<file path="src/rtl/inst_fetch_pkg.sv">
// Shared types and constants for the instruction fetch stage and its queue.
package inst_fetch_pkg;

    typedef logic [31:0] addr_t;
    typedef logic [31:0] word_t;

    localparam word_t ZERO         = '0;
    localparam addr_t NULL_PTR     = '0;
    localparam int    INST_QUEUE_W = 3;

    typedef enum logic {
        S_REQ  = 1'b0,
        S_RESP = 1'b1
    } fetch_state_e;

    typedef struct packed {
        word_t inst;
        addr_t pc;
    } qentry_t;

endpackage

</file>
<file path="src/rtl/inst_fetch_queue.sv">
// Circular instruction queue: up to two in-order writes and one fall-through read per cycle.
module inst_fetch_queue
    import inst_fetch_pkg::*;
#(
    parameter int QW = INST_QUEUE_W
) (
    input  logic          clk,
    input  logic          rst,
    input  logic          en,
    input  logic          flush,
    input  logic [1:0]    enq_n,
    input  qentry_t       enq0,
    input  qentry_t       enq1,
    input  logic          deq_ready,
    output logic          deq_valid,
    output qentry_t       deq_entry,
    output logic [QW:0]   count
);
    localparam int DEPTH = 2 ** QW;
    localparam logic [QW-1:0] ONE = 1;

    qentry_t        mem [DEPTH];
    logic [QW-1:0]  head;
    logic [QW-1:0]  tail;
    logic           pop;

    assign deq_valid = (count != '0);
    assign deq_entry = mem[head];
    assign pop       = deq_valid && deq_ready;

    always_ff @(posedge clk) begin
        if (rst) begin
            head  <= '0;
            tail  <= '0;
            count <= '0;
            for (int i = 0; i < DEPTH; i++) mem[i] <= '{inst: ZERO, pc: NULL_PTR};
        end else if (en) begin
            if (flush) begin
                // A redirect drops everything: queued entries, this cycle's pop and any enqueue.
                head  <= '0;
                tail  <= '0;
                count <= '0;
            end else begin
                if (enq_n != 2'd0) mem[tail] <= enq0;
                if (enq_n == 2'd2) mem[tail + ONE] <= enq1;
                tail  <= tail + QW'(enq_n);
                if (pop) head <= head + ONE;
                count <= count + (QW+1)'(enq_n) - (QW+1)'(pop);
            end
        end
    end

endmodule

</file>
<file path="src/rtl/inst_fetch.sv">
// Fetch stage: PC register and two-state request/response FSM issuing paired cache lookups.
module inst_fetch
    import inst_fetch_pkg::*;
#(
    parameter int    QUEUE_WIDTH = INST_QUEUE_W,
    parameter addr_t RESET_PC    = 32'h0
) (
    input  logic        clk,
    input  logic        rst,
    input  logic        rdy,
    input  logic        redirect_valid,
    input  addr_t       redirect_pc,
    output logic        en_rx,
    output addr_t       pcx,
    input  logic        hitx,
    input  word_t       instx,
    output logic        en_ry,
    output addr_t       pcy,
    input  logic        hity,
    input  word_t       insty,
    input  logic        deq_ready,
    output logic        deq_valid,
    output word_t       deq_inst,
    output addr_t       deq_pc
);
    localparam int QUEUE_DEPTH = 2 ** QUEUE_WIDTH;
    // Issue only when two slots are free, so a double hit can never overflow.
    localparam logic [QUEUE_WIDTH:0] FREE_LIM = (QUEUE_WIDTH+1)'(QUEUE_DEPTH - 2);

    fetch_state_e           state;
    addr_t                  pc;
    logic [QUEUE_WIDTH:0]   count;
    logic [1:0]             enq_n;
    qentry_t                head_entry;

    assign pcx   = pc;
    assign pcy   = pc + 32'd4;
    assign en_rx = (state == S_REQ) && (count <= FREE_LIM);
    assign en_ry = en_rx;

    always_comb begin
        enq_n = 2'd0;
        if (state == S_RESP && hitx) enq_n = hity ? 2'd2 : 2'd1;
    end

    always_ff @(posedge clk) begin
        if (rst) begin
            pc    <= RESET_PC;
            state <= S_REQ;
        end else if (rdy) begin
            if (redirect_valid) begin
                pc    <= redirect_pc;
                state <= S_REQ;
            end else begin
                case (state)
                    S_REQ: if (en_rx) state <= S_RESP;
                    S_RESP: begin
                        state <= S_REQ;
                        // A port X miss keeps pc so the same line is re-requested until refilled.
                        if (hitx) pc <= pc + (hity ? 32'd8 : 32'd4);
                    end
                    default: state <= S_REQ;
                endcase
            end
        end
    end

    inst_fetch_queue #(.QW(QUEUE_WIDTH)) u_queue (
        .clk       (clk),
        .rst       (rst),
        .en        (rdy),
        .flush     (redirect_valid),
        .enq_n     (enq_n),
        .enq0      ('{inst: instx, pc: pc}),
        .enq1      ('{inst: insty, pc: pcy}),
        .deq_ready (deq_ready),
        .deq_valid (deq_valid),
        .deq_entry (head_entry),
        .count     (count)
    );

    assign deq_inst = head_entry.inst;
    assign deq_pc   = head_entry.pc;

endmodule
</file>
<file path="config.mk">
export PLATFORM = ihp-sg13g2
export DESIGN_NAME = inst_fetch
export DESIGN_NICKNAME = d
export VERILOG_FILES = /design/src/rtl/inst_fetch_pkg.sv /design/src/rtl/inst_fetch_queue.sv /design/src/rtl/inst_fetch.sv
export SDC_FILE = /design/constraint.sdc
export NUM_CORES = 1
export LEC_CHECK = 0
export ABC_AREA = 1
export BUFFER_PORTS_ARGS = -buffer_cell sg13g2_buf_2
export CORE_ASPECT_RATIO = 1.2
export CORE_UTILIZATION = 45
export DETAILED_ROUTE_END_ITERATION = 10
export PLACE_DENSITY = 0.72
export SLEW_MARGIN = 25
export SYNTH_ARGS = -nofsm -noshare
export SYNTH_HDL_FRONTEND = slang
export SYNTH_SLANG_ARGS = --single-unit
</file>
<file path="constraint.sdc">
create_clock -name clk -period 1.2 [get_ports clk]
set_input_delay 0.12 -clock clk [delete_from_list [all_inputs] [get_ports clk]]
set_output_delay 0.12 -clock clk [all_outputs]
set_load 0.02 [all_outputs]
</file>
==> results of run 1 <==
## routing by layer
layer / track usage [%] / vias up / share of wire (%)
Metal1: - / 16200 / -
Metal3: 20.3 / 1837 / 41
Metal2: 33.7 / 15700 / 51
Metal5: 0.0815 / - / 0.12
Metal4: 0.784 / 30 / 8.3
## cell usage in the layout, fill, tap and decap left out, types with 5 or more instances in the layout
master	n
nand2_1	792
mux2_2	25
dlygate4sd3_1	38
nor2_1	119
a221oi_1	5
nor3_2	13
a22oi_1	372
nor3_1	9
nor2_2	73
inv_8	11
o21ai_1	455
buf_1	364
a21oi_2	101
nand2_2	402
nand4_1	7
buf_16	284
inv_1	212
dfrbpq_2	14
dfrbpq_1	544
xor2_1	8
buf_2	295
buf_4	57
xnor2_1	23
a21o_1	6
tiehi	558
mux2_1	34
buf_8	340
nand2b_1	12
a21oi_1	114
inv_2	15
nand3_1	160
inv_4	8
## registers in the layout, indices dropped and copies added (netlist names), named ones only
register and count:
pcx 32, state 1, u_queue.count 4, u_queue.head 3, u_queue.mem 512, u_queue.tail 3
## power by group through the flow
stage / Clock [mW] / Sequential (mW) / Combinational, mW
floorplan: 0 / 25.6 / 1.36
global placement: 0 / 25.5 / 2.10
detailed placement: 0 / 25.5 / 2.12
CTS: 17.8 / 25.3 / 2.59
global route: 18.5 / 25.3 / 3.01
finish: 17.8 / 25.3 / 2.83
## worst max-delay path, stage by stage, from the launching register on
cell and delay, ns:
dfrbpq_2 0.18, nand2_2 0.06, nor2_2 0.09, buf_2 0.10, nand2_2 0.05, nor2_2 0.08, nand2_2 0.10, buf_2 0.11
buf_8 0.07, nor2_2 0.05, xor2_1 0.16, buf_2 0.13, buf_8 0.08
## repair_timing
item                       4_1_cts  5_1_grt
setup buffers                  255      118
gates resized for setup        755      328
setup endpoints to repair      632      641
pin swaps                      226      189
hold endpoints to repair        65       10
hold buffers                    31        7
## logic make-up (layout without fill, tap and decap cells)
kind of cell	count (synthesis)	after routing	synth area share, %
buffers and inverters	691	1625	10.8
XOR/XNOR	31	31	0.780
other	1	558	0.0126
AND/OR/NAND/NOR	1603	1603	21.3
AO/OA/AOI/OAI	1053	1053	17.8
multiplexers	59	59	1.86
flip-flops	558	558	47.4
## worst paths after layout
path	start	to	slack, ns	cells past startpoint
worst min register to register	u_queue.mem[1][39]$_DFFE_PP_	u_queue.mem[1][39]$_DFFE_PP_	0.28	2
worst max register to register	pcx[4]$_SDFFE_PP0P_	u_queue.mem[0][23]$_DFFE_PP_	-0.52	18
worst min-delay path	insty[31]	u_queue.mem[1][63]$_DFFE_PP_	0.06	3
worst max-delay path	pcx[4]$_SDFFE_PP0P_	pcy[19]	-0.53	12
## per-stage QoR
step	power [mW]	hold slack (ns)	cells	setup WS (ns)	cell area, um^2
6_report	46.0	0.0551	5487	-0.532	87000
5_1_grt	46.8	-0.0486	5487	-0.706	87000
4_1_cts	45.7	0.000864	5459	-0.551	84200
3_5_place_dp	27.7	0.276	5127	-1.16	71200
3_3_place_gp	27.6	0.274	5123	-0.236	71200
2_1_floorplan	26.9	0.257	4553	-0.127	64100
## layout make-up
| type | instances | area (um^2) | share of cell area (%) |
|---|---|---|---|
| sequential | 558 | 27400 | 31.5 |
| multi-input combinational | 2746 | 26300 | 30.3 |
| timing repair buffer | 1281 | 23300 | 26.8 |
| clock buffer | 97 | 4400 | 5.06 |
| tie | 558 | 4050 | 4.66 |
| inverter | 246 | 1580 | 1.81 |
| clock inverter | 1 | 7.26 | 0.00834 |
==> out/qor.txt, run 1 <==
Clock slew at reported path FFs: 0.02 ns
WP data arrival: 1.61 ns
Layout Area Growth over Synthesis: 50.7%
Routed Antenna Nets: 0
Vias per Instance: 6.15
Fin Clk Skew: 0.0199 ns
Count of different cell masters after synthesis: 37
Share of the synthesized area in the top cell type: 47.4%
P_sw: 7.68 mW
Initial Util: 45.4%
Filler Cells Inserted: 5460
Die Height: 427 um
Largest cells by area after synthesis: dfrbpq_1, nand2_1, o21ai_1, a22oi_1, a21oi_1
Sequential fraction of the synthesis area: 47.4%
Worst-Skew Late Latency: 0.34 ns
Synth top cells by count: nand2_1, dfrbpq_1, o21ai_1, a22oi_1, buf_1
Post-synthesis cell count: 3996
First DRT Iteration DRCs: 2611
Setup ws final: -0.532 ns
Global-route wire length before repair: 241000 um
Final-report setup violation count: 634
DRC: 0
Diodes inserted: 0
Post-synth top flop: dfrbpq_1
Drt first pass iters: 5
Port bufs: 233
Post-Synthesis Cell Area: 57700 um^2
Synth warn: 1
Sequential power share: 55.2%
Tcrit/Tclk final: 144%
Combinational share of power: 6.2%
Max Buffers Root-to-Sink: 3
Static leakage: 3470 nW
Final WL: 169000 um
Tapcell Cnt: 0
Final Core Density: 68.4%
CP endpoint kind: output pin
GRT Resource Usage Total: 13.4%
Critical Path Start Type: flip-flop
Critical Path RT: 1.08 ns
Hpwl dp: 116000 um
Maximum number of pins on one net before global-route repair: 17
Syn_area_per_cell: 14.4 um^2
Clock group share of total power: 38.7%
Die area: 155000 um^2
Synth Register Bits: 558
Area leader, netlist: dfrbpq_1
Max-fanout violation count: 1
Minimum clock period: 1.73 ns
I/O pin count: 234
CTS tree: done
Final GP Congestion: 0.524
Final Hold Viols: 0
Slew Limit Fails: 0
Metal2 wire length: 85700 um
Core region area: 127000 um^2
Congestion Overflow GR: 0
Failing checks: fanout limit, setup timing
Int Pwr: 38.3 mW
Routed len/inst: 30.9 um
CP Max Fanout: 3
Vias in the first global route: 32.0k
Slew headroom: 89.4%
Die X: 362 um
Worst setup path category: reg2out
Power density over the cells: 528 nW/um^2
H-tree Lvls: 4
Row cnt: 103
Share of cells above drive strength 1: 30.0%
Antenna violations before repair: 0
Final nets: 5581
Sw frac: 16.7%
Metal4 wire length: 14000 um
Fmax: 578 MHz
Hold crit path type: in2reg
Worst-margin pin slew: 0.267 ns
CTS buffer count: 87
Worst vdd ir: 13.1 mV
Most common cell in the netlist: nand2_1
RSZ-0062 raised after global routing: yes
Setup_tns: -142.84 ns
Clock sinks: 558
Status: complete, but fails checks
Metal3 wire length: 69400 um
Root Buffer: buf_16
MaxCap Viol Count: 0
Via count: 33.8k
Note: power is estimated with default switching activity, not from simulation.
==> run 2, diff against run 1 <==
--- a/config.mk
+++ b/config.mk
@@ -11,6 +11,8 @@
 export CORE_UTILIZATION = 45
 export DETAILED_ROUTE_END_ITERATION = 10
 export PLACE_DENSITY = 0.72
+export REMOVE_ABC_BUFFERS = 1
+export SKIP_CTS_REPAIR_TIMING = 1
 export SLEW_MARGIN = 25
 export SYNTH_ARGS = -nofsm -noshare
 export SYNTH_HDL_FRONTEND = slang
==> run 2 against run 1 <==
The flow still finishes with violations (fanout limit, setup timing). Setup slack worse by 0.10 ns. Cell area fell by 3.9%. Register-to-register slack improved by 0.05 ns. Power down 0.27%. Flip-flop and latch count unchanged. Sequential share of layout area is 1.3 points higher. Critical path type unchanged.
==> out/qor.txt, run 2 (synthesized netlist as in run 1, its figures left out) <==
Status: complete, but fails checks
Failing checks: fanout limit, setup timing
Root Buffer: buf_16
Core region area: 127000 um^2
CTS buffer count: 87
Drt first pass iters: 5
I/O pin count: 234
CP max-delay cell: xnor2_1
P_sw: 7.66 mW
Sequential power share: 55.3%
Fin Clk Skew: 0.0188 ns
Fmax: 546 MHz
Layout Area Growth over Synthesis: 44.8%
CP Max Fanout: 4
WP data arrival: 1.71 ns
Register area: 27400 um^2
H-tree Lvls: 4
Slew Limit Fails: 0
Clock slew at reported path FFs: 0.03 ns
Most used cell, CP: nor2_2
Routed len/inst: 30.3 um
Crit path cell chain: nand2_2 > nor2_2 > inv_4 > nor2_2 > nand2_2 > nor2_2 > nand4_1 > xnor2_1 > buf_8 > buf_8
Metal2 wire length: 80400 um
Filler Cells Inserted: 5915
Critical Path RT: 1.08 ns
Fin cells: 5451
Clock group share of total power: 38.9%
Final nets: 5545
CTS tree: done
Dpl ws: -0.520 ns
Commonest non-fill, non-tap cell in the layout: nand2_1
Clock sinks: 558
Crit-path leading delay family: simple AND/OR/NAND/NOR gates
Row cnt: 103
Setup ws final: -0.632 ns
Worst-margin pin slew: 0.394 ns
Share of cells above drive strength 1: 24.1%
Sw frac: 16.7%
Final Core Density: 65.8%
Max-fanout violation count: 1
DRC: 0
Metal4 wire length: 13500 um
Power density over the cells: 548 nW/um^2
Final WL: 165000 um
Vias per Instance: 6.14
Final-report setup violation count: 643
Combinational share of power: 5.8%
Tapcell Cnt: 0
Minimum clock period: 1.83 ns
GRT Resource Usage Total: 12.5%
Highest routed metal layer: Metal5
RSZ-0062 raised after global routing: yes
Tcrit/Tclk final: 153%
Via count: 33.5k
Die X: 362 um
Final GP Congestion: 0.538
Initial Util: 45.4%
Most frequent cells in the layout: nand2_1, tiehi, dfrbpq_1
Vias in the first global route: 30.6k
Congestion Overflow GR: 0
Worst-Skew Late Latency: 0.35 ns
Global-route wire length before repair: 225000 um
Static leakage: 3560 nW
Final Hold Viols: 0
Diodes inserted: 0
Max Buffers Root-to-Sink: 3
Antenna violations before repair: 1
Die Height: 427 um
Placed cells: 5138
Critical Path Start Type: flip-flop
Footprint of the multi-input gates: 25200 um^2
Port bufs: 233
Maximum number of pins on one net before global-route repair: 17
Hpwl dp: 118000 um
Biggest register: u_queue.mem
Routed Antenna Nets: 0
CP endpoint kind: output pin
MaxCap Viol Count: 0
Slew headroom: 84.3%
Buf/Inv on CP: 3
Worst setup path category: reg2out
Max FFs per register: 512
Die area: 155000 um^2
Hold crit path type: in2reg
First DRT Iteration DRCs: 2703
Metal3 wire length: 70700 um
Largest stage delay, worst path: 0.24 ns
Worst vdd ir: 35.2 mV
Int Pwr: 38.2 mW
==> run 2: power groups by stage <==
stage	clock, mW	sequential (mW)	combinational [mW]
2_1_floorplan	0	25.6	0.698
3_3_place_gp	0	25.5	1.99
3_5_place_dp	0	25.5	2.00
4_1_cts	17.8	25.3	2.01
5_1_grt	18.5	25.3	2.84
6_report	17.8	25.4	2.67
==> run 2: path summary, 6_finish.rpt <==
check                                       to  slack, ns  depth (start not counted)                         start
setup / recovery                       pcy[17]      -0.63                         10           pcx[2]$_SDFFE_PP0P_
hold / removal             pcx[7]$_SDFFE_PP0P_       0.04                          3                redirect_pc[7]
setup reg to reg  u_queue.mem[2][39]$_DFFE_PP_      -0.47                         13            state$_SDFFE_PP0P_
hold reg to reg   u_queue.mem[3][55]$_DFFE_PP_       0.28                          2  u_queue.mem[3][55]$_DFFE_PP_
==> run 2: worst min-delay path, cell delays in order <==
cell	delay, ns
buf_2	0.06
a21oi_1	0.08
a221oi_1	0.08
==> run 2: final cells by class <==
type	instances	share of cell area, %
Clock buffer	97	5.27
Clock inverter	1	0.00869
Inverter	246	1.88
Multi-Input combinational cell	2746	30.2
Sequential cell	558	32.7
Tie cell	558	4.85
Timing Repair Buffer	1245	25.0
==> run 2: metal layers <==
layer   global-route usage (%)  vias up
Metal2                    29.8    15500
Metal3                    20.5     1888
Metal4                   0.449       57
Metal1                       -    16100
Metal5                       0        -
==> run 2: metrics by stage <==
step                      power, mW  hold WS, ns  area [um^2]  setup TNS, ns
after floorplan                26.3        0.170        57000       -1231.24
after global placement         27.5        0.276        68800        -172.61
after detailed placement       27.5        0.278        68800        -192.73
after CTS                      45.2      -0.0758        73200        -232.10
after global routing           46.7       0.0135        83600        -244.41
final                          45.8       0.0447        83600        -209.18
==> run 3, diff against run 2 <==
--- a/config.mk
+++ b/config.mk
@@ -5,7 +5,6 @@
 export SDC_FILE = /design/constraint.sdc
 export NUM_CORES = 1
 export LEC_CHECK = 0
-export ABC_AREA = 1
 export BUFFER_PORTS_ARGS = -buffer_cell sg13g2_buf_2
 export CORE_ASPECT_RATIO = 1.2
 export CORE_UTILIZATION = 45
==> run 3 against run 2 <==
The flow still finishes with violations (fanout limit, setup timing). Clock power barely moved. Combinational power decreased by 4%. Sequential power about the same. Power shrank 0.20%. Final cell count down 11%. Clock-buffer cell count is the same. Critical path type unchanged. Highest routed layer unchanged.
==> out/qor.txt, run 3 <==
Max FFs per register: 512
Final-report setup violation count: 641
Max Buffers Root-to-Sink: 3
Share of cells above drive strength 1: 24.0%
Vias per Instance: 6.89
Area leader, netlist: dfrbpq_1
Congestion Overflow GR: 0
Row cnt: 104
Syn_area_per_cell: 17.4 um^2
Slew Limit Fails: 0
Share of the synthesized area in the top cell type: 46.4%
Metal3 wire length: 73700 um
Failing checks: fanout limit, setup timing
DRC: 0
Antenna violations before repair: 1
Most common cell in the netlist: nand2_1
Count of different cell masters after synthesis: 38
Final WL: 178000 um
Synth warn: 1
Post-Synthesis Cell Area: 58900 um^2
Status: complete, but fails checks
Post-synthesis compound-gate area fraction: 16.5%
Final GP Congestion: 0.556
Metal2 wire length: 84500 um
Buf/Inv on CP: 4
Synth top cells by count: nand2_1, dfrbpq_1, a22oi_1, o21ai_1, a21oi_1
Critical Path Start Type: flip-flop
WP data arrival: 1.64 ns
Routed len/inst: 36.7 um
Biggest register: u_queue.mem
Worst-Skew Late Latency: 0.35 ns
Diodes inserted: 0
Global-route wire length before repair: 242000 um
Die Height: 431 um
Post-synthesis mux area share: 10.8%
Setup ws final: -0.556 ns
MaxCap Viol Count: 0
CP endpoint kind: output pin
Slew headroom: 86.6%
Routed Antenna Nets: 0
H-tree Lvls: 4
Post-synthesis simple-gate area fraction: 15.3%
Largest family of logic cells by synthesized area: compound AO/OA/AOI/OAI gates
Post-synth top flop: dfrbpq_1
Drt first pass iters: 5
Worst setup path category: reg2out
Via count: 33.4k
Port bufs: 233
Post-synthesis cell count: 3383
Clock slew at reported path FFs: 0.03 ns
Commonest non-fill, non-tap cell in the layout: nand2_1
Crit path cell chain: buf_2 > nand3_1 > buf_4 > nor4_2 > nand3_1 > buf_8 > xnor2_1 > buf_2
Setup_tns: -136.67 ns
Core region area: 130000 um^2
Initial Util: 45.4%
CP Max Fanout: 4
RSZ-0062 raised after global routing: yes
Vias in the first global route: 30.6k
Final nets: 4938
Max-fanout violation count: 1
Filler Cells Inserted: 5879
Post-route cell area: 82900 um^2
Fin Clk Skew: 0.0164 ns
Critical Path RT: 1.08 ns
Crit-path leading delay family: simple AND/OR/NAND/NOR gates
Die area: 158000 um^2
Minimum clock period: 1.76 ns
XOR/XNOR Fraction of Synth Area: 0.863%
Die X: 365 um
Static leakage: 3750 nW
CTS tree: done
Synth Register Bits: 558
Largest cells by area after synthesis: dfrbpq_1, a22oi_1, mux4_1, nand2_1, o21ai_1
Clock sinks: 558
Maximum number of pins on one net before global-route repair: 17
Tcrit/Tclk final: 146%
Hold crit path type: in2reg
I/O pin count: 234
Worst-margin pin slew: 0.335 ns
Area after DPL: 71200 um^2
Root Buffer: buf_16
CTS buffer count: 87
Hpwl dp: 130000 um
Worst vdd ir: 13.0 mV
Sequential fraction of the synthesis area: 46.4%
Final Hold Viols: 0
Tapcell Cnt: 0
Layout Area Growth over Synthesis: 40.6%
Most frequent cells in the layout: nand2_1, tiehi, dfrbpq_1
Power density over the cells: 552 nW/um^2
Largest stage delay, worst path: 0.24 ns
First DRT Iteration DRCs: 3078
CP max-delay cell: nand3_1
Fmax: 570 MHz
GRT Resource Usage Total: 13.4%
Metal4 wire length: 17800 um
==> run 3: changes by cell type in the layout (fill, tap and decap cells not counted), sizes merged, moves of 28 or more <==
cell / before / now
o21ai: 455 / 248
nor4: 3 / 108
buf: 1295 / 1351
inv: 247 / 39
nand2: 1194 / 646
nor3: 22 / 50
nand4: 7 / 44
a22oi: 372 / 490
nor2: 192 / 63
nand3: 160 / 43
mux4: 0 / 128
==> run 3: per-layer routing <==
| metal | track usage, % | vias to the layer above | share of wire (%) |
|---|---|---|---|
| Metal1 | - | 15200 | - |
| Metal2 | 32.5 | 15700 | 48 |
| Metal3 | 21.3 | 2353 | 42 |
| Metal4 | 0.815 | 114 | 10 |
| Metal5 | 0.0894 | - | 0.87 |
==> run 3: kinds of logic after synthesis <==
| kind of cell | after synthesis |
|---|---|
| buf+inv | 544 |
| xor+xnor | 35 |
| mux | 209 |
| simple gates | 1071 |
| other cells | 1 |
| flops | 558 |
| compound gates | 965 |
==> run 3: power by group <==
group	total (mW)	switching (mW)	internal (mW)
clock	17.8	6.06	11.7
sequential	25.4	0.0549	25.3
combinational	2.56	1.55	1.01
==> run 3: per-stage QoR <==
stage | hold slack (ns) | worst slack [ns] | cells | util [%] | total power [mW]
6_report | 0.0336 | -0.556 | 4844 | 63.9 | 45.7
5_1_grt | -0.0129 | -0.707 | 4844 | 63.9 | 46.5
4_1_cts | -0.0995 | -0.766 | 4644 | 58.3 | 45.2
3_5_place_dp | 0.274 | -0.530 | 4546 | 54.9 | 27.7
3_3_place_gp | 0.269 | -0.411 | 4544 | 54.9 | 27.7
2_1_floorplan | 0.173 | -4.86 | 3434 | - | 26.3
==> run 3: final timing paths <==
path                                                   start                      endpoint  slack (ns)  cells past startpoint
worst min-delay path                          redirect_pc[7]           pcx[7]$_SDFFE_PP0P_        0.03                      3
worst max-delay path                     pcx[2]$_SDFFE_PP0P_                       pcy[25]       -0.56                      8
worst max register to register          pcx[17]$_SDFFE_PP0P_  u_queue.mem[6][27]$_DFFE_PP_       -0.41                      8
worst min register to register  u_queue.mem[7][55]$_DFFE_PP_  u_queue.mem[7][55]$_DFFE_PP_        0.28                      2
==> run 3: cell type report <==
cell class                 instances  area, um^2  share of cell area [%]
sequential                       558       27400                    33.0
multi-input combinational       2280       26700                    32.2
timing repair buffer            1312       20200                    24.3
clock buffer                      97        4400                    5.31
tie                              558        4050                    4.89
inverter                          38         216                   0.261
clock inverter                     1        7.26                 0.00876
==> run 3: worst reg2reg max path, delay by kind of cell (launching register included) <==
| kind | cells | stage delay, ns |
|---|---|---|
| AO/OA/AOI/OAI | 2 | 0.22 |
| buffers and inverters | 3 | 0.36 |
| flip-flops | 1 | 0.24 |
| AND/OR/NAND/NOR | 3 | 0.65 |
